--- config.mk ---
export PLATFORM = asap7
export DESIGN_NAME = string_streamer_flat
export DESIGN_NICKNAME = d
export VERILOG_FILES = /design/src/rtl/string_streamer_if.sv /design/src/rtl/string_streamer.sv /design/src/flat_wrapper.sv
export SDC_FILE = /design/constraint.sdc
export NUM_CORES = 1
export LEC_CHECK = 0
export BUFFER_PORTS_ARGS = -buffer_cell BUFx2_ASAP7_75t_R
export CORE_MARGIN = 2
export CORE_UTILIZATION = 55
export CORNER = BC
export DETAILED_ROUTE_END_ITERATION = 10
export PLACE_DENSITY = 0.7
export SLEW_MARGIN = 20
export SYNTH_ARGS = -nofsm -noshare
export SYNTH_HDL_FRONTEND = slang
export SYNTH_SLANG_ARGS = --single-unit
--- constraint.sdc ---
# times in ps, capacitances in fF
create_clock -name clk -period 399 [get_ports clk]
set_input_delay 99.75 -clock clk [delete_from_list [all_inputs] [get_ports clk]]
set_output_delay 99.75 -clock clk [all_outputs]
set_load 1 [all_outputs]
--- src/rtl/string_streamer_if.sv ---
// string_streamer_if: buffer write port, stream control and valid/ready character output.
interface string_streamer_if #(
    parameter int CHAR_W = 8,
    parameter int ADDR_W = 7
);
    logic              wr_en;
    logic [ADDR_W-1:0] wr_addr;
    logic [CHAR_W-1:0] wr_data;
    logic              start;
    logic [ADDR_W:0]   len;
    logic              loop;
    logic              abort;
    logic [CHAR_W-1:0] out_data;
    logic              out_valid;
    logic              out_ready;
    logic              out_last;
    logic              busy;
    logic              done;
    modport master (
        output wr_en, wr_addr, wr_data, start, len, loop, abort, out_ready,
        input  out_data, out_valid, out_last, busy, done
    );
    modport slave (
        input  wr_en, wr_addr, wr_data, start, len, loop, abort, out_ready,
        output out_data, out_valid, out_last, busy, done
    );
endinterface

--- src/rtl/string_streamer.sv ---
// string_streamer: character buffer that streams a loaded string over valid/ready,
// with optional looping and abort.
module string_streamer #(
    parameter int CHAR_W = 8,
    parameter int DEPTH  = 80,
    parameter int ADDR_W = 7
) (
    input  logic                clk,
    input  logic                rst,
    string_streamer_if.slave    bus
);
    localparam logic [0:0]    IDLE    = 1'b0;
    localparam logic [0:0]    STREAM  = 1'b1;
    localparam logic [ADDR_W:0] L_DEPTH = (ADDR_W+1)'(DEPTH);
    logic [CHAR_W-1:0] r_mem [DEPTH];
    logic [0:0]        r_state;
    logic [ADDR_W-1:0] r_ptr;
    logic [ADDR_W:0]   r_len;
    logic              r_loop;
    logic [CHAR_W-1:0] r_data;
    logic              r_done;
    logic [ADDR_W-1:0] w_nxt;
    logic [ADDR_W:0]   w_len;
    logic              w_last;
    logic              w_busy;
    assign w_busy = r_state == STREAM;
    assign w_nxt  = r_ptr + ADDR_W'(1);
    assign w_len  = bus.len > L_DEPTH ? L_DEPTH : bus.len;
    assign w_last = {1'b0, r_ptr} == r_len - (ADDR_W+1)'(1);
    assign bus.out_data  = r_data;
    assign bus.out_valid = w_busy;
    assign bus.out_last  = w_busy && w_last;
    assign bus.busy      = w_busy;
    assign bus.done      = r_done;
    // Buffer has no reset and is write-locked while streaming.
    always_ff @(posedge clk)
        if (bus.wr_en && !w_busy && {1'b0, bus.wr_addr} < L_DEPTH)
            r_mem[bus.wr_addr] <= bus.wr_data;
    always_ff @(posedge clk or posedge rst) begin
        if (rst) begin
            r_state <= IDLE;
            r_ptr   <= '0;
            r_len   <= '0;
            r_loop  <= 1'b0;
            r_data  <= '0;
            r_done  <= 1'b0;
        end else begin
            r_done <= 1'b0;
            if (r_state == IDLE) begin
                if (bus.start && bus.len != '0) begin
                    r_state <= STREAM;
                    r_len   <= w_len;
                    r_loop  <= bus.loop;
                    r_ptr   <= '0;
                    r_data  <= r_mem[0];
                end else if (bus.start) begin
                    r_done <= 1'b1;
                end
            end else if (bus.abort) begin
                r_state <= IDLE;
                r_done  <= 1'b1;
            end else if (bus.out_ready) begin
                if (!w_last) begin
                    r_ptr  <= w_nxt;
                    r_data <= r_mem[w_nxt];
                end else if (r_loop) begin
                    r_ptr  <= '0;
                    r_data <= r_mem[0];
                end else begin
                    r_state <= IDLE;
                    r_done  <= 1'b1;
                end
            end
        end
    end
endmodule

--- src/flat_wrapper.sv ---
// flat-port wrapper written by rule: the top's interface ports become plain ports
module string_streamer_flat 
#(
    parameter int CHAR_W = 8,
    parameter int DEPTH  = 80,
    parameter int ADDR_W = 7
)
  (clk, rst, bus_wr_en, bus_wr_addr, bus_wr_data, bus_start, bus_len, bus_loop, bus_abort, bus_out_ready, bus_out_data, bus_out_valid, bus_out_last, bus_busy, bus_done);
  string_streamer_if #(.CHAR_W(CHAR_W), .ADDR_W(ADDR_W)) bus_i ();
  input  logic clk;
  input  logic rst;
  input wire logic [$bits(bus_i.wr_en)-1:0] bus_wr_en;
  input wire logic [$bits(bus_i.wr_addr)-1:0] bus_wr_addr;
  input wire logic [$bits(bus_i.wr_data)-1:0] bus_wr_data;
  input wire logic [$bits(bus_i.start)-1:0] bus_start;
  input wire logic [$bits(bus_i.len)-1:0] bus_len;
  input wire logic [$bits(bus_i.loop)-1:0] bus_loop;
  input wire logic [$bits(bus_i.abort)-1:0] bus_abort;
  input wire logic [$bits(bus_i.out_ready)-1:0] bus_out_ready;
  output wire logic [$bits(bus_i.out_data)-1:0] bus_out_data;
  output wire logic [$bits(bus_i.out_valid)-1:0] bus_out_valid;
  output wire logic [$bits(bus_i.out_last)-1:0] bus_out_last;
  output wire logic [$bits(bus_i.busy)-1:0] bus_busy;
  output wire logic [$bits(bus_i.done)-1:0] bus_done;
  assign bus_i.wr_en = bus_wr_en;
  assign bus_i.wr_addr = bus_wr_addr;
  assign bus_i.wr_data = bus_wr_data;
  assign bus_i.start = bus_start;
  assign bus_i.len = bus_len;
  assign bus_i.loop = bus_loop;
  assign bus_i.abort = bus_abort;
  assign bus_i.out_ready = bus_out_ready;
  assign bus_out_data = bus_i.out_data;
  assign bus_out_valid = bus_i.out_valid;
  assign bus_out_last = bus_i.out_last;
  assign bus_busy = bus_i.busy;
  assign bus_done = bus_i.done;
  string_streamer #(.CHAR_W(CHAR_W), .DEPTH(DEPTH), .ADDR_W(ADDR_W)) u_core (.clk(clk), .rst(rst), .bus(bus_i));
endmodule
* After elaboration in Yosys (flattened, before gate mapping)
Memories as Yosys holds them, arrays and structs flattened.
Cells that the tools add are included.
** Cells by class
- Add/subtract/negate cells :: 2
- Magnitude comparators :: 2
- Equal/unequal tests :: 4
- Mux-type cells :: 28
- Bitwise gates (word level) :: 1
- Reduce and logical (&&, ||, !) cells :: 9
** Operator list (count)
- $mux W8 :: 7
- $mux W7 :: 6
- $mux W1 :: 15
- $eq A7 B8 Y1 :: 1
- $gt A8 B7 Y1 const B :: 1
- $reduce_bool A8 Y1 :: 1
- $sub A8 B1 Y8 const B :: 1
- $add A7 B1 Y7 const B :: 1
- $lt A7 B7 Y1 const B :: 1
- $logic_and A1 B1 Y1 :: 4
- $ne A2 B2 Y1 const B :: 2
- $reduce_and A4 Y1 :: 1
- $ne A3 B3 Y1 const B :: 1
- $reduce_and A2 Y1 :: 1
- $reduce_bool A2 Y1 :: 1
- $logic_not A1 Y1 :: 1
- $not A1 Y1 :: 1
** Storage, ports and cells
- Bits in registers :: 26
- Bits in writable memories :: 640
- Input bits :: 30
- Word-level logic and storage cells :: 53
- Memories kept :: 1
** Memory list
- u_core.r_mem :: words 80, bits a word 8, rd ports 2, clocked after Yosys merged registers in 0, write ports 1, line string_streamer.sv:15 : logic [CHAR_W-1:0] r_mem [DEPTH];

* Longest topological paths before layout
Gate-level depths: netlist (run 1).
- Depth in word-level cells :: 6
- Gate-level depth with buffers :: 11
- Mapped depth without buffers :: 8

* Worst setup path after synthesis (run 1)
OpenSTA, ideal clock, no wires.
- Path type :: input port to flip-flop
- From :: input port bus_wr_addr[4]
- To :: memory u_core.r_mem[31][5]
- Library setup time :: 15.1 ps
- Arrival time :: 271.5 ps
- Path slack :: 112.4 ps
- Cell stages on the path :: 9
- Path buffers :: 4
- Cells stage by stage :: BUFx2 INVx1 OR3x1 BUFx2 OR2x2 BUFx2 BUFx2 NAND2x1 OA21x2
** On the way
- Cells in the longest elaborated chain, start to end :: 4
** Ends and longest elaborated chain
- start: declaration :: line flat_wrapper.sv:13 : input wire logic [$bits(bus_i.wr_addr)-1:0] bus_wr_addr;
- $lt A7 B7 Y1 :: line string_streamer.sv:37 : if (bus.wr_en && !w_busy && {1'b0, bus.wr_addr} < L_DEPTH)
- $logic_and A1 B1 Y1 :: line string_streamer.sv:37
- $mux W1 :: line string_streamer.sv:37
- $mux W1 (implied by the code) :: line string_streamer.sv:38 : r_mem[bus.wr_addr] <= bus.wr_data;
- end: declaration :: line string_streamer.sv:15
Several ways; a longest one is shown, not always the timed one.

* Final worst setup path (run 1)
- From :: register u_core.r_ptr[1]
- To :: output port bus_out_last
** On the way
- Cells in the longest elaborated chain, start to end :: 2
** Ends and longest elaborated chain
- start: declaration :: line string_streamer.sv:17 : logic [ADDR_W-1:0] r_ptr;
- start signal: assignment :: line string_streamer.sv:64 : r_ptr <= w_nxt;
- $eq A7 B8 Y1 :: line string_streamer.sv:29 : assign w_last = {1'b0, r_ptr} == r_len - (ADDR_W+1)'(1);
- $logic_and A1 B1 Y1 :: line string_streamer.sv:32 : assign bus.out_last = w_busy && w_last;
- end: declaration :: line flat_wrapper.sv:22 : output wire logic [$bits(bus_i.out_last)-1:0] bus_out_last;
Every way passes these cells.

==> metrics.csv, run 1 <==
stage;metric;value;unit
clock_tree;clock latency of the later-clocked register in the worst-skew pair;74;ps
global_routing;vias in the first global route;26200;
timing;peak clock frequency supported by timing;2580;MHz
critical_path;kind of capture point of the worst setup path;output pin;
route;total number of vias;30200;
clock_tree;clock tree root buffer cell;BUFx8_ASAP7_75t_R;
route;number of nets still failing antenna checks after routing;0;
critical_path;Crit. Startpoint;u_core.r_ptr[1];
logic_synthesis;sequential fraction of the synthesis area;0.447;
timing;setup repair after global routing missed its margin;false;
global_routing;wire length of the first global-routing pass;15800;um
logic_synthesis;Netlist Area Pre-Place;439;um2
timing;tightest slew margin relative to the limit;0.391;
layout;final standard cell area without fillers;453;um2
power_and_ir_drop;pwr dens;17800;nW/um2
layout;fraction of layout cells with a size suffix above 1;0.211;
place;gp weighted congestion;0.609;
route;drt pass-1 iters;4;
layout;relative area change from synthesis to final layout;3.17;%
logic_synthesis;number of different library cells in the post-synthesis netlist;43;
min_path;number of cells traversed by the worst hold path;2;
die;initial standard-cell utilization of the core;0.554;
route;WL per Instance;3.15;um
global_routing;largest net degree at the start of global routing;81;
timing;crit path time final;388;ps
min_path;destination of the worst hold path;u_core.r_len[1];
run;Max-cap violations;0;
global_routing;overall global routing resource usage;0.121;
clock_tree;H-tree depth;2;
clock_tree;hold-fix buffer count after cts;0;
critical_path;source of the worst register-to-register timing path;u_core.r_ptr[0];
critical_path;path type of the worst setup path;flip-flop to output pin;
critical_path;launching element type of the critical path;flip-flop;
place;worst setup timing slack at the placement stage;61.5;ps
die;Core ar.;792;um2
die;number of top-level pins;42;
logic_synthesis;proportion of synthesized flip-flops having asynchronous set or reset;0.0376;
die;Die Y;32.2;um
place;# port buffers;41;
logic_synthesis;Most used DFF post-synth;DFFHQNx1_ASAP7_75t_R;
clock_tree;Num CTS Buffers;35;
critical_path;worst-case reg-to-reg path depth;9;
place;placed wire-length estimate;7010;um
power_and_ir_drop;total power after layout;0.00805;W
logic_synthesis;count of state elements after synthesis;665;
clock_tree;sink count of the clock tree;665;
critical_path;critical path data required time;299;ps
layout;diode count;0;
timing;Least-Margin Pin Slew;195;ps
place;DP Area;436;um2
logic_synthesis;mean post-synth cell area;0.134;um2
timing;number of setup violations in the final report;0;
power_and_ir_drop;static leakage;281;nW
critical_path;capturing point of the worst reg2reg path;u_core.bus.out_data[4];
layout;# nets final;3189;
timing;number of max-slew violations in the final report;0;
clock_tree;Clk pin slew, worst setup/hold paths;15;ps
layout;area of the multi-input gates;217;um2
layout;Storage cell area;196;um2
critical_path;largest fanout on the critical path;37;
timing;Final Cycle Share;0.972;
min_path;HP Start;bus_len[1];
route;# DRC;0;
critical_path;worst reg2reg setup slack;37;ps
route;number of DRC markers after the initial detailed-route iteration;914;
timing;Clock Skews;7.71;ps
critical_path;CP arrival;288;ps
timing;number of hold violations in the final report;0;
clock_tree;maximum buffer depth of the clock tree;3;
timing;setup total negative slack;0;ps
min_path;Hold Path Class;input pin to flip-flop;
route;total wire length after detailed routing;10800;um
global_routing;total grt overflow;0;
power_and_ir_drop;maximum ir drop on the vdd rail;6.36;mV
clock_tree;TritonCTS clock tree;built;
route;mean number of vias per cell;8.78;
die;number of rows in the core area;104;
timing;Setup WS post-layout;11.1;ps
logic_synthesis;synthesized netlist cell count;3271;
die;Die Area;1040;um2
layout;total of fill cells in the finished design;3850;
die;die span in x;32.2;um
logic_synthesis;Yosys warning count;1;
status;run status;finished, final reports clean;
==> cells by family (layout without fill, tap and decap cells) <==
| group | after synthesis | in the layout | synth area share |
|---|---|---|---|
| compound gates | 1186 | 1186 | 0.279 |
| simple gates | 1049 | 1049 | 0.211 |
| flops | 665 | 665 | 0.447 |
| buf+inv | 355 | 245 | 0.0576 |
| xor+xnor | 15 | 15 | 0.00551 |
| other cells | 1 | 25 | 0.0000997 |
==> Yosys cell counts (all sizes together) (10+ instances only) <==
library cell  number  share of area
OA222             16         0.0064
OAI22             10         0.0033
AO221             54          0.018
AO32              30         0.0080
AND3              42         0.0084
NAND2            124          0.025
AND4              10         0.0023
OA22              27         0.0090
OA21             194          0.045
OA211             62          0.016
INV               62         0.0062
BUF              293          0.051
AO21             674           0.13
DFFHQN           640           0.43
OR3               92          0.018
AO22              67          0.020
OR2               70          0.014
DFFASRHQN         25          0.022
XNOR2             10         0.0037
NOR2             619           0.12
AO222             21         0.0084
AND2              75          0.015
==> registers in the layout, summed over array words and instances (netlist names) <==
signal / flops
u_core.bus.out_data: 8
u_core.r_ptr: 7
u_core.r_mem: 640
u_core.bus.done: 1
u_core.r_loop: 1
u_core.bus.busy: 1
u_core.r_len: 7
==> critical path: stages, from the launching register on <==
cell	delay [ps]
DFFASRHQNx1_ASAP7_75t_R	48
BUFx6f_ASAP7_75t_R	29
XNOR2x2_ASAP7_75t_R	34
AND3x1_ASAP7_75t_R	14
OA222x2_ASAP7_75t_R	21
OA211x2_ASAP7_75t_R	33
AND2x2_ASAP7_75t_R	18
BUFx2_ASAP7_75t_R	13
==> stage by stage <==
| stage | std cells | util | hold slack, ps |
|---|---|---|---|
| 2_1_floorplan | 3295 | - | 37.1 |
| 3_3_place_gp | 3382 | 0.551 | 38.9 |
| 3_5_place_dp | 3382 | 0.551 | 40.4 |
| 4_1_cts | 3445 | 0.572 | 33.9 |
| 5_1_grt | 3446 | 0.572 | 33.1 |
| 6_report | 3446 | 0.572 | 37.5 |
==> power by group <==
| group | switching [W] | internal, W |
|---|---|---|
| clock network | 0.000908 | 0.00116 |
| registers | 0.000206 | 0.00294 |
| logic | 0.00136 | 0.00148 |
==> metal layers <==
layer | share of wire | routed length [um] | GRT usage | up-vias
M6 | 0.00028 | 3 | 0 | 0
M1 | - | - | - | 11100
M2 | 0.37 | 3970 | 0.288 | 16800
M4 | 0.13 | 1420 | 0.0341 | 179
M5 | 0.021 | 226 | 0.0170 | 4
M7 | 0 | 0 | 0 | -
M3 | 0.48 | 5230 | 0.246 | 2240
==> how the worst max path moves through the flow <==
stage	end	depth (start not counted)
finish	bus_out_last	7
global route	bus_out_last	7
CTS	bus_out_last	6
detailed placement	u_core.bus.out_data[5]	10
global placement	u_core.bus.out_data[5]	10
floorplan	u_core.r_mem[31][5]	9
==> layout by cell type (no fill, tap or decap), types with 4 or more instances in the layout <==
master and instances:
AND5x1_ASAP7_75t_R 4, DFFHQNx1_ASAP7_75t_R 640, INVx1_ASAP7_75t_R 62, AO22x1_ASAP7_75t_R 65, AO221x1_ASAP7_75t_R 54, AND3x1_ASAP7_75t_R 42
OR2x2_ASAP7_75t_R 70, BUFx2_ASAP7_75t_R 44, BUFx3_ASAP7_75t_R 59, AOI21x1_ASAP7_75t_R 8, AND4x1_ASAP7_75t_R 10, OA21x2_ASAP7_75t_R 194
BUFx24_ASAP7_75t_R 8, AO21x1_ASAP7_75t_R 674, TIEHIx1_ASAP7_75t_R 25, OA211x2_ASAP7_75t_R 62, AO32x1_ASAP7_75t_R 30, XOR2x2_ASAP7_75t_R 5
OA222x2_ASAP7_75t_R 16, DFFASRHQNx1_ASAP7_75t_R 25, BUFx8_ASAP7_75t_R 5, OAI21x1_ASAP7_75t_R 9, BUFx6f_ASAP7_75t_R 19, BUFx16f_ASAP7_75t_R 32
BUFx4f_ASAP7_75t_R 6, OA22x2_ASAP7_75t_R 27, OR4x1_ASAP7_75t_R 9, NOR2x1_ASAP7_75t_R 619, OAI22x1_ASAP7_75t_R 10, XNOR2x2_ASAP7_75t_R 9
NAND2x1_ASAP7_75t_R 123, AOI22x1_ASAP7_75t_R 4, OR3x1_ASAP7_75t_R 92, AO222x2_ASAP7_75t_R 21, AND2x2_ASAP7_75t_R 75
==> layout make-up <==
cell class                 instances  area share
inverter                          62     0.00605
sequential                       665       0.433
clock inverter                     7     0.00129
tap                              261      0.0168
tie                               25     0.00242
timing repair buffer             120      0.0244
clock buffer                      56      0.0356
multi-input combinational       2250       0.480
==> repair_timing <==
action	4_1_cts	5_1_grt
gates resized for setup	2	0
setup buffers	0	1
endpoints found under the setup margin	1	1
Note: power is estimated with default switching activity, not from simulation.
==> run 2: changes to the inputs <==
- PLACE_DENSITY: 0.7 -> 0.73
==> metrics.csv, run 2 (same netlist as run 1, synthesis figures left out) <==
stage;metric;value;unit;change
status;run status;finished, final reports clean;;
power_and_ir_drop;maximum ir drop on the vdd rail;5.80;mV;-8.8%
route;total number of vias;30700;;+1.4%
route;drt pass-1 iters;4;;unchanged
clock_tree;clock tree root buffer cell;BUFx8_ASAP7_75t_R;;
global_routing;vias in the first global route;26300;;+0.40%
critical_path;sequence of cells on the critical path;XNOR2x1 > AND5x1 > OR4x1 > OA211x2 > AND2x2 > BUFx2;;
route;total wire length after detailed routing;10700;um;-1.2%
layout;share of the core filled with cells;0.572;;about the same
route;number of nets still failing antenna checks after routing;0;;unchanged
die;initial standard-cell utilization of the core;0.554;;unchanged
clock_tree;hold-fix buffer count after cts;0;;unchanged
global_routing;overall global routing resource usage;0.119;;-0.00150
clock_tree;H-tree depth;2;;unchanged
timing;number of setup violations in the final report;0;;unchanged
global_routing;largest net degree at the start of global routing;81;;unchanged
timing;tightest slew margin relative to the limit;0.336;;-0.0543
route;number of DRC markers after the initial detailed-route iteration;800;;-12%
die;die span in x;32.2;um;unchanged
critical_path;largest fanout on the critical path;6;;-84%
timing;Least-Margin Pin Slew;212;ps;+17.4 ps
power_and_ir_drop;total power after layout;0.00799;W;-0.76%
layout;area of the multi-input gates;217;um2;unchanged
clock_tree;Num CTS Buffers;36;;+2.9%
critical_path;slowest stage delay, CP;69;ps;+21 ps
layout;flip-flop count of the largest register, all copies and words added;640;;unchanged
timing;setup repair after global routing missed its margin;false;;
clock_tree;sink count of the clock tree;665;;unchanged
route;mean number of vias per cell;8.89;;+1.2%
timing;setup total negative slack;0;ps;unchanged
min_path;Hold Path Class;input pin to flip-flop;;
layout;register ranked first by flip-flop count;u_core.r_mem;;
layout;most frequent cells in the layout;AO21x1_ASAP7_75t_R, DFFHQNx1_ASAP7_75t_R, NOR2x1_ASAP7_75t_R;;
critical_path;Worst path slowest cell;DFFASRHQNx1_ASAP7_75t_R;;
route;M2 wire length;3860;um;-2.6%
route;wire length on M4;1420;um;+0.35%
clock_tree;TritonCTS clock tree;built;;
timing;number of max-slew violations in the final report;0;;unchanged
layout;# nets final;3194;;+0.16%
place;gp weighted congestion;0.624;;+2.4%
global_routing;wire length of the first global-routing pass;15700;um;-0.68%
clock_tree;clock latency of the later-clocked register in the worst-skew pair;78;ps;+4 ps
die;number of top-level pins;42;;unchanged
critical_path;critical path data required time;299;ps;about the same
layout;total of fill cells in the finished design;3843;;-0.18%
critical_path;kind of capture point of the worst setup path;output pin;;
layout;Storage cell area;196;um2;unchanged
critical_path;path type of the worst setup path;flip-flop to output pin;;
die;Core ar.;792;um2;unchanged
layout;relative area change from synthesis to final layout;3.09;%;about the same
timing;Final Cycle Share;0.962;;-0.0104
place;# port buffers;41;;unchanged
run;Max-cap violations;0;;unchanged
timing;peak clock frequency supported by timing;2610;MHz;+1.1%
timing;Clock Skews;11.3;ps;+3.54 ps
route;WL per Instance;3.11;um;-1.3%
clock_tree;Clk pin slew, worst setup/hold paths;16;ps;about the same
layout;fraction of layout cells with a size suffix above 1;0.213;;+0.00186
die;Die Y;32.2;um;unchanged
power_and_ir_drop;pwr dens;17700;nW/um2;-0.67%
layout;most common cell after layout, fill and taps aside;AO21x1_ASAP7_75t_R;;
route;# DRC;0;;unchanged
timing;number of hold violations in the final report;0;;unchanged
global_routing;total grt overflow;0;;unchanged
clock_tree;post-cts resize count;0;;-2
layout;diode count;0;;unchanged
route;WL M3;5190;um;-0.76%
power_and_ir_drop;static leakage;281;nW;-0.29%
die;number of rows in the core area;104;;unchanged
timing;crit path time final;384;ps;-4.17 ps
critical_path;launching element type of the critical path;flip-flop;;
place;placed wire-length estimate;7050;um;+0.47%
clock_tree;maximum buffer depth of the clock tree;3;;unchanged
critical_path;CP arrival;284;ps;-4 ps
die;Die Area;1040;um2;unchanged
## run 2: routing by layer
layer / share of wire / track usage / vias up
M4: 0.13 / 0.0316 / 211
M7: 0 / 0 / -
M3: 0.48 / 0.245 / 2341
M6: 0.000093 / 0 / 0
M5: 0.022 / 0.0178 / 4
M1: - / - / 11100
M2: 0.36 / 0.283 / 17000
## run 2: path summary, 6_finish.rpt
check / startpoint / to / slack [ps] / cells past startpoint
setup reg to reg: u_core.r_ptr[1] / u_core.bus.out_data[4] / 36 / 10
min in group asynchronous: rst / u_core.bus.done / 64 / 2
setup / recovery: u_core.r_ptr[3] / bus_out_last / 15 / 6
max in group asynchronous: rst / u_core.r_ptr[1] / 302 / 2
hold reg to reg: u_core.bus.out_data[7] / u_core.bus.out_data[7] / 40 / 1
hold / removal: bus_len[0] / u_core.r_len[0] / 39 / 2
## run 2: report_power, final
group | leakage, nW | switching [W] | internal, W | total [W]
clock network | 15.5 | 0.000923 | 0.00106 | 0.00199
logic | 179 | 0.00137 | 0.00149 | 0.00286
registers | 85.8 | 0.000205 | 0.00294 | 0.00315
total | 281 | 0.00250 | 0.00549 | 0.00799
## run 2: per-stage QoR
stage / hold slack, ps / setup WS [ps] / instances / area [um2]
floorplan: 37.1 / 112 / 3295 / 440
global route: 36.3 / 9.98 / 3451 / 452
finish: 38.5 / 15.3 / 3451 / 452
detailed placement: 39.1 / 36.3 / 3380 / 436
global placement: 38.7 / 40.4 / 3380 / 436
CTS: 36.1 / 1.80 / 3447 / 452
## run 2: area by class of cell
| class | instances | area share |
|---|---|---|
| multi-input cells | 2250 | 0.481 |
| flip-flops and latches | 665 | 0.433 |
| clock buffers | 53 | 0.0327 |
| repair buffers | 124 | 0.0246 |
| well taps | 261 | 0.0168 |
| inverters | 62 | 0.00606 |
| clock inverters | 11 | 0.00326 |
| tie cells | 25 | 0.00242 |
## run 2: worst max-delay path: cells and delay by family (launching register included)
kind,cells,cell delay (ps)
XOR/XNOR,1,29
AND/OR/NAND/NOR,3,66
buffers and inverters,1,13
AO/OA/AOI/OAI,1,32
flip-flops,1,69
## run 2: what timing repair did
item                       in CTS  in global routing
setup buffers                   3                  4
setup endpoints to repair       1                  1
hold endpoints to repair        0                  0
gates cloned                    0                  0
